File: src/rtl/spi_master_ctrl.sv
// spi_master_ctrl
//   Sequences one SPI word transfer: asserts chip select, waits a setup time,
//   enables an external SCLK generator, shifts DATA_WIDTH bits MSB first on
//   the edge pulses that generator reports, waits a hold time, releases chip
//   select and pulses doneOut with the received word.
//
// Ports
//   clkIn              system clock (only clock)
//   rstIn              synchronous active-high reset
//   startIn            transfer request, only looked at in IDLE
//   txDataIn           word to send, captured when startIn is accepted
//   risingEdgePulseIn  one-cycle pulse per SCLK rising edge
//   fallingEdgePulseIn one-cycle pulse per SCLK falling edge
//   misoIn             serial receive data
//   sclkEnOut          enable for the SCLK generator
//   csnOut             active-low chip select
//   mosiOut            serial transmit data (0 whenever csnOut=1)
//   rxDataOut          last received word, updated with doneOut
//   busyOut            high in every state except IDLE
//   doneOut            one-cycle completion pulse
//   dbg_state_out      current FSM state encoding (0 = IDLE)
//
// Request handshake: startIn acts as "valid" and busyOut=0 as "ready"; a
// request is accepted on a clock edge where startIn=1 and the FSM is in IDLE.
// Requests while busy are dropped, never queued.
module spi_master_ctrl #(
  parameter int unsigned DATA_WIDTH      = 8,
  parameter logic        CPOL            = 1'b0,
  parameter logic        CPHA            = 1'b0,
  parameter int unsigned CS_SETUP_CYCLES = 4,
  parameter int unsigned CS_HOLD_CYCLES  = 4
) (
  input  logic                  clkIn,
  input  logic                  rstIn,
  input  logic                  startIn,
  input  logic [DATA_WIDTH-1:0] txDataIn,
  input  logic                  risingEdgePulseIn,
  input  logic                  fallingEdgePulseIn,
  input  logic                  misoIn,
  output logic                  sclkEnOut,
  output logic                  csnOut,
  output logic                  mosiOut,
  output logic [DATA_WIDTH-1:0] rxDataOut,
  output logic                  busyOut,
  output logic                  doneOut,
  output logic [2:0]            dbg_state_out
);

  typedef enum logic [2:0] {
    ST_IDLE     = 3'd0,
    ST_CS_SETUP = 3'd1,
    ST_TRANSFER = 3'd2,
    ST_CS_HOLD  = 3'd3,
    ST_DONE     = 3'd4
  } state_e;

  localparam int unsigned CNT_MAX = (CS_SETUP_CYCLES > CS_HOLD_CYCLES) ? CS_SETUP_CYCLES
                                                                       : CS_HOLD_CYCLES;
  localparam int unsigned CW = $clog2(CNT_MAX + 1);
  localparam int unsigned BW = $clog2(DATA_WIDTH);
  localparam logic [CW-1:0] SETUP_LAST = CW'(CS_SETUP_CYCLES - 1);
  localparam logic [CW-1:0] HOLD_LAST  = CW'(CS_HOLD_CYCLES - 1);
  localparam logic [BW-1:0] BIT_LAST   = BW'(DATA_WIDTH - 1);

  state_e                state_q, state_d;
  logic [CW-1:0]         cnt_q, cnt_d;
  logic [BW-1:0]         bit_cnt_q, bit_cnt_d;
  logic [DATA_WIDTH-1:0] tx_sr_q, tx_sr_d;
  logic [DATA_WIDTH-1:0] rx_sr_q, rx_sr_d;
  logic [DATA_WIDTH-1:0] rx_data_q, rx_data_d;
  logic                  csn_q, csn_d;
  logic                  sclk_en_q, sclk_en_d;
  logic                  mosi_q, mosi_d;
  logic                  busy_q, busy_d;
  logic                  done_q, done_d;

  // Leading edge is the first edge away from the SCLK idle level.
  logic lead_edge, trail_edge;
  assign lead_edge  = CPOL ? fallingEdgePulseIn : risingEdgePulseIn;
  assign trail_edge = CPOL ? risingEdgePulseIn  : fallingEdgePulseIn;

  always_comb begin
    state_d   = state_q;
    cnt_d     = cnt_q;
    bit_cnt_d = bit_cnt_q;
    tx_sr_d   = tx_sr_q;
    rx_sr_d   = rx_sr_q;
    rx_data_d = rx_data_q;
    sclk_en_d = sclk_en_q;
    mosi_d    = mosi_q;
    done_d    = 1'b0;

    case (state_q)
      ST_IDLE: begin
        if (startIn) begin
          state_d   = ST_CS_SETUP;
          tx_sr_d   = txDataIn;
          rx_sr_d   = '0;
          bit_cnt_d = '0;
          cnt_d     = '0;
          // CPHA=0 slaves sample on the very first edge, so the MSB must be
          // on the line for the whole setup time. CPHA=1 drives it on the
          // first leading edge instead.
          mosi_d    = CPHA ? 1'b0 : txDataIn[DATA_WIDTH-1];
        end
      end

      ST_CS_SETUP: begin
        if (cnt_q == SETUP_LAST) begin
          state_d   = ST_TRANSFER;
          sclk_en_d = 1'b1;
        end else begin
          cnt_d = cnt_q + CW'(1);
        end
      end

      ST_TRANSFER: begin
        // Leading edge has priority; a simultaneous trailing pulse is dropped.
        if (lead_edge) begin
          if (CPHA) begin
            mosi_d  = tx_sr_q[DATA_WIDTH-1];
            tx_sr_d = {tx_sr_q[DATA_WIDTH-2:0], 1'b0};
          end else begin
            rx_sr_d = {rx_sr_q[DATA_WIDTH-2:0], misoIn};
          end
        end else if (trail_edge) begin
          bit_cnt_d = bit_cnt_q + BW'(1);
          if (CPHA) begin
            rx_sr_d = {rx_sr_q[DATA_WIDTH-2:0], misoIn};
          end else begin
            mosi_d  = tx_sr_q[DATA_WIDTH-2];
            tx_sr_d = {tx_sr_q[DATA_WIDTH-2:0], 1'b0};
          end
          // Stopping on a trailing edge leaves SCLK at its idle level.
          if (bit_cnt_q == BIT_LAST) begin
            state_d   = ST_CS_HOLD;
            sclk_en_d = 1'b0;
            cnt_d     = '0;
          end
        end
      end

      ST_CS_HOLD: begin
        if (cnt_q == HOLD_LAST) begin
          state_d   = ST_DONE;
          done_d    = 1'b1;
          rx_data_d = rx_sr_q;
          mosi_d    = 1'b0;
        end else begin
          cnt_d = cnt_q + CW'(1);
        end
      end

      ST_DONE: state_d = ST_IDLE;

      default: state_d = ST_IDLE;
    endcase

    // Chip select and busy are registered copies of the next state decode.
    csn_d  = (state_d == ST_IDLE) || (state_d == ST_DONE);
    busy_d = (state_d != ST_IDLE);
  end

  always_ff @(posedge clkIn) begin
    if (rstIn) begin
      state_q   <= ST_IDLE;
      cnt_q     <= '0;
      bit_cnt_q <= '0;
      tx_sr_q   <= '0;
      rx_sr_q   <= '0;
      rx_data_q <= '0;
      csn_q     <= 1'b1;
      sclk_en_q <= 1'b0;
      mosi_q    <= 1'b0;
      busy_q    <= 1'b0;
      done_q    <= 1'b0;
    end else begin
      state_q   <= state_d;
      cnt_q     <= cnt_d;
      bit_cnt_q <= bit_cnt_d;
      tx_sr_q   <= tx_sr_d;
      rx_sr_q   <= rx_sr_d;
      rx_data_q <= rx_data_d;
      csn_q     <= csn_d;
      sclk_en_q <= sclk_en_d;
      mosi_q    <= mosi_d;
      busy_q    <= busy_d;
      done_q    <= done_d;
    end
  end

  assign sclkEnOut     = sclk_en_q;
  assign csnOut        = csn_q;
  assign mosiOut       = mosi_q;
  assign rxDataOut     = rx_data_q;
  assign busyOut       = busy_q;
  assign doneOut       = done_q;
  assign dbg_state_out = state_q;

endmodule
File: config.mk
export PLATFORM = asap7
export DESIGN_NAME = spi_master_ctrl
export DESIGN_NICKNAME = d
export VERILOG_FILES = /design/src/rtl/spi_master_ctrl.sv
export SDC_FILE = /design/constraint.sdc
export NUM_CORES = 1
export LEC_CHECK = 0
export BUFFER_PORTS_ARGS = -buffer_cell BUFx4_ASAP7_75t_R
export CORE_MARGIN = 1.2
export CORE_UTILIZATION = 28
export CORNER = WC
export DETAILED_ROUTE_END_ITERATION = 16
export GPL_TIMING_DRIVEN = 1
export PLACE_DENSITY = 0.54
export SYNTH_ARGS = -nofsm -noshare
export SYNTH_HDL_FRONTEND = slang
export SYNTH_SLANG_ARGS = --single-unit
File: constraint.sdc
# times in ps, capacitances in fF
create_clock -name clkIn -period 430 [get_ports clkIn]
set_input_delay 21.5 -clock clkIn [delete_from_list [all_inputs] [get_ports clkIn]]
set_output_delay 21.5 -clock clkIn [all_outputs]
set_load 10 [all_outputs]
## Word level (Yosys, flattened, before mapping)

Cells that the tools add are included.

| storage, ports and cells | value |
|---|---|
| RAM bits | 0 |
| bits in registers | 37 |
| memories kept | 0 |
| output and inout bits | 16 |
| bits in latches | 0 |
| ROM bits | 0 |
| logic and storage cells | 78 |
| input port bits | 14 |

| cells by class | value |
|---|---|
| add/sub/neg operators | 2 |
| shift-type cells | 0 |
| div/mod/pow operators | 0 |
| eq/ne operators | 14 |
| multipliers | 0 |
| bitwise operators | 1 |
| order comparisons | 0 |
| multiplexer cells | 34 |
| reduce and logical (&&, ||, !) cells | 16 |

Operator list:

| cell | number |
|---|---|
| two-way mux 3 bit | 13 |
| two-way mux 7 bit | 3 |
| two-way mux 8 bit | 2 |
| != test 2 bit, second input constant | 8 |
| one-hot mux 8 bit (2 select lines) | 1 |
| one-hot mux 7 bit (2 select lines) | 1 |
| one-hot mux 3 bit (4 select lines) | 1 |
| AND reduction 5 bit | 2 |
| equality test 3 x 2 -> 1 bit, second input constant | 3 |
| two-way mux 1 bit | 9 |
| one-hot mux 3 bit (3 select lines) | 1 |
| nonzero test 3 bit | 3 |
| adder 3 x 1 -> 3 bit, second input constant | 2 |
| equality test 3 bit, second input constant | 2 |
| zero test 3 bit | 2 |
| one-hot mux 3 bit (2 select lines) | 1 |
| AND reduction 6 bit | 1 |
| AND reduction 4 bit | 1 |
| nonzero test 2 bit | 2 |
| OR reduction 2 bit | 2 |
| equality test 3 x 1 -> 1 bit, second input constant | 1 |
| one-hot mux 1 bit (3 select lines) | 1 |
| AND reduction 3 bit | 1 |
| one-hot mux 1 bit (2 select lines) | 1 |
| other kinds (3) | 3 |

## Logic depth before layout (Yosys ltp)

Gate-level depths: netlist of the first run.

| logic depth | value |
|---|---|
| word-level depth | 7 |
| mapped depth | 8 |
| mapped depth without buffers | 5 |

## Least setup slack after synthesis of the first run

No wires, ideal clock.

| path | value |
|---|---|
| kind | reg-to-reg |
| from | register state_q[0], in the netlist dbg_state_out[0] |
| to | register rx_data_q[0], in the netlist rxDataOut[0] |
| data required time | 402.7 ps |
| arrival | 365.3 ps |
| cell stages (with the launch flop) | 8 |
| period minus slack after synthesis | 392.6 ps |
| library setup time | 27.3 ps |
| path buffers | 4 |
| setup slack | 37.4 ps |
| path through | DFFHQNx1 BUFx6f INVx2 AND5x1 BUFx6f BUFx6f OA211x2 BUFx3 |

| between the ends | value |
|---|---|
| cells in the longest elaborated chain, start to end | 2 |

Ends and longest elaborated chain:

| item | line | source |
|---|---|---|
| start, declared | 65 | `state_e state_q, state_d;` |
| start signal, assigned | 178 | `state_q <= state_d;` |
| equality test 3 x 2 -> 1 bit | 93 | `case (state_q)` |
| AND reduction 2 bit (no line) | -- |  |
| end signal, assigned | 183 | `rx_data_q <= rx_data_d;` |
| end, declared | 70 | `logic [DATA_WIDTH-1:0] rx_data_q, rx_data_d;` |

Every way passes these cells.
A chain may end at the register's enable or synchronous reset.

## Worst setup path in the final report of the first run

| path | value |
|---|---|
| from | register state_q[0], in the netlist dbg_state_out[0] |
| to | register rx_data_q[3], in the netlist rxDataOut[3] |

Same word-level chain as after synthesis.

==> results of run 1 <==
[cells by family (layout without fill, tap and decap cells)]
group	count (synthesis)	after routing	share of synthesized area [%]
AO/OA/AOI/OAI	58	58	27.00
AND/OR/NAND/NOR	56	56	19.70
buffers and inverters	50	68	13.90
flip-flops	37	37	39.40
[layout by cell type (no fill, tap or decap)]
cell,count
OA21x2,1
INVx1,21
NAND3x1,1
OR5x1,1
DFFHQNx1,37
NAND2x1,22
AO221x1,1
AOI21x1,12
AO21x1,11
OAI22x1,1
AO31x2,3
AND3x1,1
OAI21x1,3
AOI221x1,1
INVx3,1
BUFx10,1
INVx2,2
BUFx4,29
AND2x4,3
AOI211x1,8
NOR2x2,1
AND4x1,2
BUFx3,2
NOR2x1,4
BUFx5,1
OR3x1,12
OR4x1,3
OA211x2,17
AND5x1,1
AND2x2,4
NAND2x2,1
BUFx2,11
[worst min path at each step]
stage / start / to / slack (ps) / depth (start not counted)
finish: txDataIn[7] / mosiOut / 6 / 5
global route: txDataIn[0] / tx_sr_q[0] / 0.2 / 3
global placement: tx_sr_q[5] / tx_sr_q[5] / 84 / 1
floorplan: rstIn / dbg_state_out[0] / 17 / 1
CTS: txDataIn[0] / tx_sr_q[0] / 6 / 3
detailed placement: tx_sr_q[1] / tx_sr_q[1] / 84 / 1
[metrics by stage]
| step | utilization (%) | hold WS (ps) | setup WS (ps) | std cells | instance area [um^2] |
|---|---|---|---|---|---|
| 4_1_cts | 32.49 | 5.538 | 45.86 | 291 | 31.04 |
| 2_1_floorplan | - | 16.57 | 37.40 | 201 | 27.38 |
| 6_report | 32.49 | 6.487 | 41.80 | 291 | 31.04 |
| 5_1_grt | 32.49 | 0.1899 | 29.97 | 291 | 31.04 |
| 3_5_place_dp | 31.75 | 83.88 | 51.37 | 283 | 30.33 |
| 3_3_place_gp | 31.75 | 84.12 | 54.55 | 283 | 30.33 |
[area by class of cell]
type	count	area share, %
tap	72	6.764
multi-input combinational	114	41.19
sequential	37	34.76
clock buffer	6	1.832
inverter	24	3.570
timing repair buffer	38	11.88
[registers in the layout (all words and copies together), names as in the netlist]
signal / count
bit_cnt_q: 3
busyOut: 1
cnt_q: 3
csnOut: 1
dbg_state_out: 3
doneOut: 1
mosiOut: 1
rxDataOut: 8
rx_sr_q: 8
sclkEnOut: 1
tx_sr_q: 7
[critical path: stages (launching register included)]
cell      delay [ps]
DFFHQNx1         105
BUFx2             52
INVx2             26
AND5x1            61
BUFx3             57
NAND2x1           21
OA211x2           55
[per-layer routing]
layer  up-vias  track usage (%)  routed length, um
M6           0                0                  0
M5           0            1.748                 22
M7           -                0                  0
M2         906            8.910                212
M1         709                -                  -
M4          23            1.483                 25
M3          58            7.245                208
[where the power goes]
part	switching (uW)	internal, uW
logic	11.3	7.69
registers	1.28	82.0
clock network	25.2	17.0
[what timing repair did]
action	4_1_cts	5_1_grt
gates resized for setup	0	0
endpoints found under the hold margin	16	0
hold buffers	2	0
==> impl_metrics.csv, run 1 <==
group,metric,value,unit
sta,finalClockSkew,9.015,ps
worst_setup_path,worstSetupPathType,"reg2reg",
cts,cts_buffer_depth,2,
cts,h-tree-depth,2,
die,start_util,28.66,%
power_and_ir_drop,power.total,144.7,uW
detailed_routing,dr.pass1.iters,4,
worst_setup_path,r2r-start,"dbg_state_out[0]",
cts,cts_buffers,5,
worst_setup_path,crit_path_end_kind,"flop",
power_and_ir_drop,ir_drop,1.063,mV
power_and_ir_drop,p_leak,0.3881,uW
cells_and_area,fin_nets,234,
worst_setup_path,critPathRequiredTime,503,ps
synthesis,synth_area,27.38,um^2
synthesis,yosys.area.top_type,"DFFHQNx1",
die,io_pins,30,
grt,first_global_vias,1647,
synthesis,yosys.cell_count.top_type,"DFFHQNx1",
power_and_ir_drop,powerDensity,4663,nW/um^2
synthesis,async_flop_share,0,%
grt,grt_pass1_wl,762,um
cts,clock_latency,78,ps
worst_setup_path,cp-start-kind,"flop",
sta,hold_viol,0,
die,core_area,95.53,um^2
cts,cts_tree,"done",
hold_path,hp-class,"in2reg",
cts,postCtsSetupBuffers,0,
synthesis,synth_cell_types,31,
grt,track_usage,3.944,%
synthesis,yosysSeqAreaShare,39.40,%
sta,tightest_slew,153.0,ps
detailed_routing,dr.first_iter.drc_count,45,
sta,fin_crit,388.2,ps
die,fp.dieW,12.29,um
synthesis,syn-num-nets,215,
synthesis,netlist_top_cells_area,"DFFHQNx1, OA211x2, NAND2x1",
synthesis,yosys_warnings,1,
flow_run,maxCapViolations,0,
sta,setup_viol,0,
detailed_routing,vias,1696,
sta,relSlewSlack,52.18,%
worst_setup_path,r2r_slack,42,ps
cts,clkTransAtPathRegs,54,ps
die,dieArea,151.0,um^2
synthesis,synth-main-ff-cell,"DFFHQNx1",
status,status,"completed",
sta,tns,0,ps
grt,grt_max_degree,22,
grt,grt_remaining_overflow,0,
worst_setup_path,endpoint,"rxDataOut[3]",
cells_and_area,antenna_cells,0,
detailed_routing,wire_per_inst,1.608,um
worst_setup_path,rr_worst_depth,6,
synthesis,post_synth.cell_area_avg,0.1362,um^2
worst_setup_path,crit_path_start,"dbg_state_out[0]",
cts,clk_root_buffer_cell,"BUFx2",
worst_setup_path,r2r_end,"rxDataOut[3]",
synthesis,synthCells,201,
detailed_routing,drc,0,
worst_setup_path,arrival,461,ps
sta,slew_violations,0,
synthesis,synth_top_area_share,39.40,%
cells_and_area,fillers,468,
place,place_congestion,0.5700,
synthesis,synth_commonest_cells,"DFFHQNx1, NAND2x1, INVx1",
cells_and_area,layout.area.seq,10.79,um^2
detailed_routing,routed_wl,468,um
place,numPortBuffers,29,
cells_and_area,drive_gt1_share,35.16,%
cells_and_area,multi_input_area,12.79,um^2
sta,timing.final.crit_share,90.28,%
die,rows,36,
sta,rsz0062_at_grt,"no",
detailed_routing,vias_per_cell,5.828,
worst_setup_path,cp_max_fo,18,
sta,max_freq,2576,MHz
synthesis,synth_seq_cells,37,
cells_and_area,syn_to_final_growth,13.37,%
place,place_hpwl,333.6,um
cts,cts.sinks,37,
die,die_h,12.29,um
detailed_routing,ant_nets,0,
Note: power is estimated with default switching activity, not from simulation.
==> inputs of run 2 (changes only) <==
Settings changed: PLACE_DENSITY 0.54 to not set.
==> impl_metrics.csv, run 2 (synthesis results as in run 1) <==
group,metric,value,unit
worst_setup_path,arrival,449,ps
sta,hold_viol,0,
cells_and_area,antenna_cells,0,
die,dieArea,151.0,um^2
cells_and_area,fin_nets,234,
die,die_h,12.29,um
place,placedInstanceArea,30.36,um^2
place,place_ws,38.94,ps
detailed_routing,dr.first_iter.drc_count,71,
cts,clk_root_buffer_cell,"BUFx2",
cts,cts.sinks,37,
power_and_ir_drop,p_leak,0.3850,uW
worst_setup_path,critPathRequiredTime,484,ps
sta,slew_violations,0,
worst_setup_path,path_common_cell,"AND2x4",
cts,cts_buffers,5,
grt,grt_pass1_wl,772,um
worst_setup_path,slowest_delay,127,ps
hold_path,min_from,"txDataIn[0]",
grt,grt_remaining_overflow,0,
power_and_ir_drop,powerDensity,4585,nW/um^2
sta,max_freq,2532,MHz
detailed_routing,vias_per_cell,5.784,
cts,h-tree-depth,2,
worst_setup_path,r2r-start,"dbg_state_out[2]",
sta,tightest_slew,193.1,ps
die,start_util,28.66,%
grt,first_global_vias,1635,
cts,clock_latency,77,ps
detailed_routing,wire_per_inst,1.572,um
cells_and_area,final_common_cell,"DFFHQNx1",
sta,setup_viol,0,
worst_setup_path,cp_max_fo,7,
place,place_congestion,0.5788,
place,place_hpwl,335.3,um
sta,rsz0062_at_grt,"no",
worst_setup_path,cp_slowest_cell,"DFFHQNx1",
cts,clkTransAtPathRegs,50,ps
cts,cts_tree,"done",
sta,fin_ws,35.00,ps
sta,fin_crit,395.0,ps
cts,postCtsSetupBuffers,0,
sta,tns,0,ps
cts,cts_buffer_depth,2,
place,numPortBuffers,29,
worst_setup_path,cp_num_buf_inv,0,
sta,finalClockSkew,6.968,ps
cells_and_area,final_cell_mix,"DFFHQNx1, BUFx4, NAND2x1, INVx1, OA211x2",
cts,cts_resized,0,
worst_setup_path,worstSetupPathType,"reg2reg",
cells_and_area,fillers,479,
status,status,"completed",
cells_and_area,syn_to_final_growth,13.15,%
worst_setup_path,r2r_slack,35,ps
detailed_routing,routed_wl,459,um
hold_path,hold_end,"tx_sr_q[0]",
worst_setup_path,critPathTopFamily,"simple AND/OR/NAND/NOR gates",
cells_and_area,fin_area,30.98,um^2
worst_setup_path,r2r_end,"cnt_q[0]",
hold_path,hp-class,"in2reg",
detailed_routing,dr.pass1.iters,4,
die,core_area,95.53,um^2
sta,relSlewSlack,39.65,%
flow_run,maxCapViolations,0,
die,rows,36,
worst_setup_path,crit_path_end_kind,"flop",
grt,track_usage,3.969,%
hold_path,hold_depth,3,
grt,grt_max_degree,21,
worst_setup_path,rr_worst_depth,5,
detailed_routing,drc,0,
worst_setup_path,path_cells,"AND2x4 > AND2x4 > AO221x1 > OR3x1 > AOI21x1",
detailed_routing,ant_nets,0,
die,fp.dieW,12.29,um
detailed_routing,vias,1689,
die,io_pins,30,
power_and_ir_drop,ir_drop,1.297,mV
cells_and_area,drive_gt1_share,35.45,%
sta,timing.final.crit_share,91.86,%
worst_setup_path,cp-start-kind,"flop",
run 2: cell types whose count changed in the layout (fill, tap and decap cells not counted), sizes merged:
cell	previous run	this run
BUF	44	45
run 2: how the worst max path moves through the flow:
stage | from | endpoint | slack (ps) | cells after the start
3_3_place_gp | dbg_state_out[0] | cnt_q[0] | 42 | 5
2_1_floorplan | dbg_state_out[0] | rxDataOut[0] | 37 | 7
3_5_place_dp | dbg_state_out[1] | cnt_q[0] | 39 | 5
6_report | dbg_state_out[2] | cnt_q[0] | 35 | 5
5_1_grt | dbg_state_out[0] | tx_sr_q[3] | 20 | 4
4_1_cts | dbg_state_out[0] | cnt_q[0] | 36 | 5
run 2: metrics by stage:
step	hold slack, ps	total power, uW	instances	util, %
global route	4.516	146.9	292	32.43
floorplan	16.57	101.8	201	-
CTS	1.014	143.2	291	32.36
detailed placement	83.18	106.1	284	31.78
global placement	83.61	106.1	284	31.78
finish	8.813	142.0	292	32.43
run 2: cell type report:
class / instances / area [um^2] / area share (%)
clock buffers: 7 / 0.5540 / 1.788
inverters: 24 / 1.108 / 3.576
multi-input cells: 114 / 12.79 / 41.27
flip-flops and latches: 37 / 10.79 / 34.82
well taps: 72 / 2.100 / 6.776
repair buffers: 38 / 3.645 / 11.76
run 2: power by group:
group          total [uW]  internal, uW  switching, uW
sequential           83.6          82.0           1.55
combinational        19.0          7.75           10.9
clock                39.5          14.4           25.1
run 2: repair_timing:
item / in CTS / in global routing
hold buffers: 0 / 1
endpoints found under the hold margin: 0 / 1
endpoints found under the setup margin: 0 / 0
run 2: routing by layer:
metal | share of wire, % | vias to the layer above | wire (um) | track usage, %
M7 | 0 | - | 0 | 0
M6 | 0 | 0 | 0 | 0
M4 | 6.1 | 22 | 28 | 1.695
M1 | - | 710 | - | -
M3 | 47 | 63 | 215 | 7.549
M5 | 3.5 | 0 | 16 | 1.147
M2 | 43 | 894 | 199 | 9.019
run 2: worst min-delay path, cell delays in order:
cell,delay [ps]
BUFx4,34
AND3x1,23
OA21x2,34
==> inputs of run 3 (changes only) <==
Settings changed: MAX_ROUTING_LAYER set to M5.
==> impl_metrics.csv, run 3 (synthesis results as in run 1) <==
group,metric,value,unit
grt,track_usage,5.008,%
flow_run,maxCapViolations,0,
sta,fin_crit,401.3,ps
cts,clkTransAtPathRegs,55,ps
detailed_routing,routed_wl,455,um
cells_and_area,syn_to_final_growth,13.69,%
die,io_pins,30,
cts,cts_buffer_depth,2,
sta,tightest_slew,190.0,ps
cts,cts.sinks,37,
worst_setup_path,r2r_slack,29,ps
die,fp.dieW,12.29,um
grt,grt_max_degree,21,
sta,relSlewSlack,40.63,%
detailed_routing,ant_nets,0,
detailed_routing,dr.first_iter.drc_count,45,
cells_and_area,final_common_cell,"DFFHQNx1",
cells_and_area,antenna_cells,0,
cells_and_area,final_util,32.59,%
detailed_routing,dr.pass1.iters,2,
cells_and_area,final_cell_mix,"DFFHQNx1, BUFx4, NAND2x1, INVx1, OA211x2",
sta,rsz0062_at_grt,"no",
cts,h-tree-depth,2,
power_and_ir_drop,p_leak,0.3870,uW
place,place_hpwl,329.1,um
cells_and_area,drive_gt1_share,36.04,%
worst_setup_path,cp-start-kind,"flop",
die,dieArea,151.0,um^2
cts,clk_root_buffer_cell,"BUFx2",
cts,clock_latency,79,ps
status,status,"completed",
sta,finalClockSkew,8.814,ps
grt,first_global_vias,1669,
worst_setup_path,arrival,457,ps
cts,cts_buffers,5,
cts,cts_tree,"done",
sta,hold_slack,8.924,ps
die,die_h,12.29,um
detailed_routing,vias,1698,
power_and_ir_drop,ir_drop,1.185,mV
sta,tns,0,ps
place,place_ws,38.51,ps
sta,hold_viol,0,
worst_setup_path,crit_path_end_kind,"flop",
sta,fin_ws,28.72,ps
grt,grt_remaining_overflow,0,
sta,slew_violations,0,
die,rows,36,
die,core_area,95.53,um^2
sta,timing.final.crit_share,93.32,%
cts,cts_resized,0,
place,numPortBuffers,29,
sta,max_freq,2492,MHz
worst_setup_path,worstSetupPathType,"reg2reg",
worst_setup_path,cp_max_fo,7,
place,place_congestion,0.6318,
power_and_ir_drop,powerDensity,4635,nW/um^2
cells_and_area,fin_nets,235,
cells_and_area,fillers,446,
die,start_util,28.66,%
hold_path,hp-class,"in2reg",
worst_setup_path,critPathRequiredTime,486,ps
detailed_routing,wire_per_inst,1.548,um
detailed_routing,drc,0,
grt,grt_pass1_wl,751,um
sta,setup_viol,0,
detailed_routing,vias_per_cell,5.776,
[run 3: changes by cell type in the layout (fill, tap and decap cells not counted)]
cell / previous run / this run
INVx3: 1 / 2
BUFx2: 13 / 14
[run 3: worst paths after layout]
check | cells after the start | to | start
setup / recovery | 5 | cnt_q[0] | dbg_state_out[2]
hold / removal | 5 | mosiOut | txDataIn[7]
setup reg to reg | 5 | cnt_q[0] | dbg_state_out[2]
hold reg to reg | 1 | tx_sr_q[1] | tx_sr_q[1]
[run 3: layout make-up]
cell class	instances	area, um^2	share of cell area (%)
inverter	24	1.108	3.560
multi-input combinational	114	12.79	41.08
timing repair buffer	39	3.718	11.94
clock inverter	1	0.07290	0.2342
sequential	37	10.79	34.66
tap	72	2.100	6.745
clock buffer	7	0.5540	1.780
[run 3: timing repair]
item / CTS / global route
hold endpoints to repair: 1 / 1
setup buffers: 0 / 0
hold buffers: 1 / 1
[run 3: routing by layer]
layer	vias to the layer above	wire length, um	track usage (%)
M7	-	0	-
M1	713	-	-
M5	0	20	1.393
M4	23	26	1.563
M6	0	0	-
M3	71	204	7.104
M2	891	204	8.816
[run 3: critical path: stages, from the launching register on]
cell and delay (ps):
DFFHQNx1 129, AND2x4 56, AND2x4 34, AO221x1 79, OR3x1 60, AOI21x1 18
[run 3: metrics by stage]
step           area (um^2)  instances  total power (uW)
4_1_cts              31.06        293             145.5
6_report             31.13        294             144.3
2_1_floorplan        27.38        201             101.8
3_3_place_gp         30.36        284             106.1
5_1_grt              31.13        294             148.9
3_5_place_dp         30.36        284             106.0
[run 3: power breakdown]
| part | internal (uW) | switching (uW) | leakage (uW) |
|---|---|---|---|
| Sequential | 82.0 | 1.54 | 0.0968 |
| Clock | 15.1 | 26.4 | 0.00860 |
| Combinational | 7.84 | 11.0 | 0.282 |
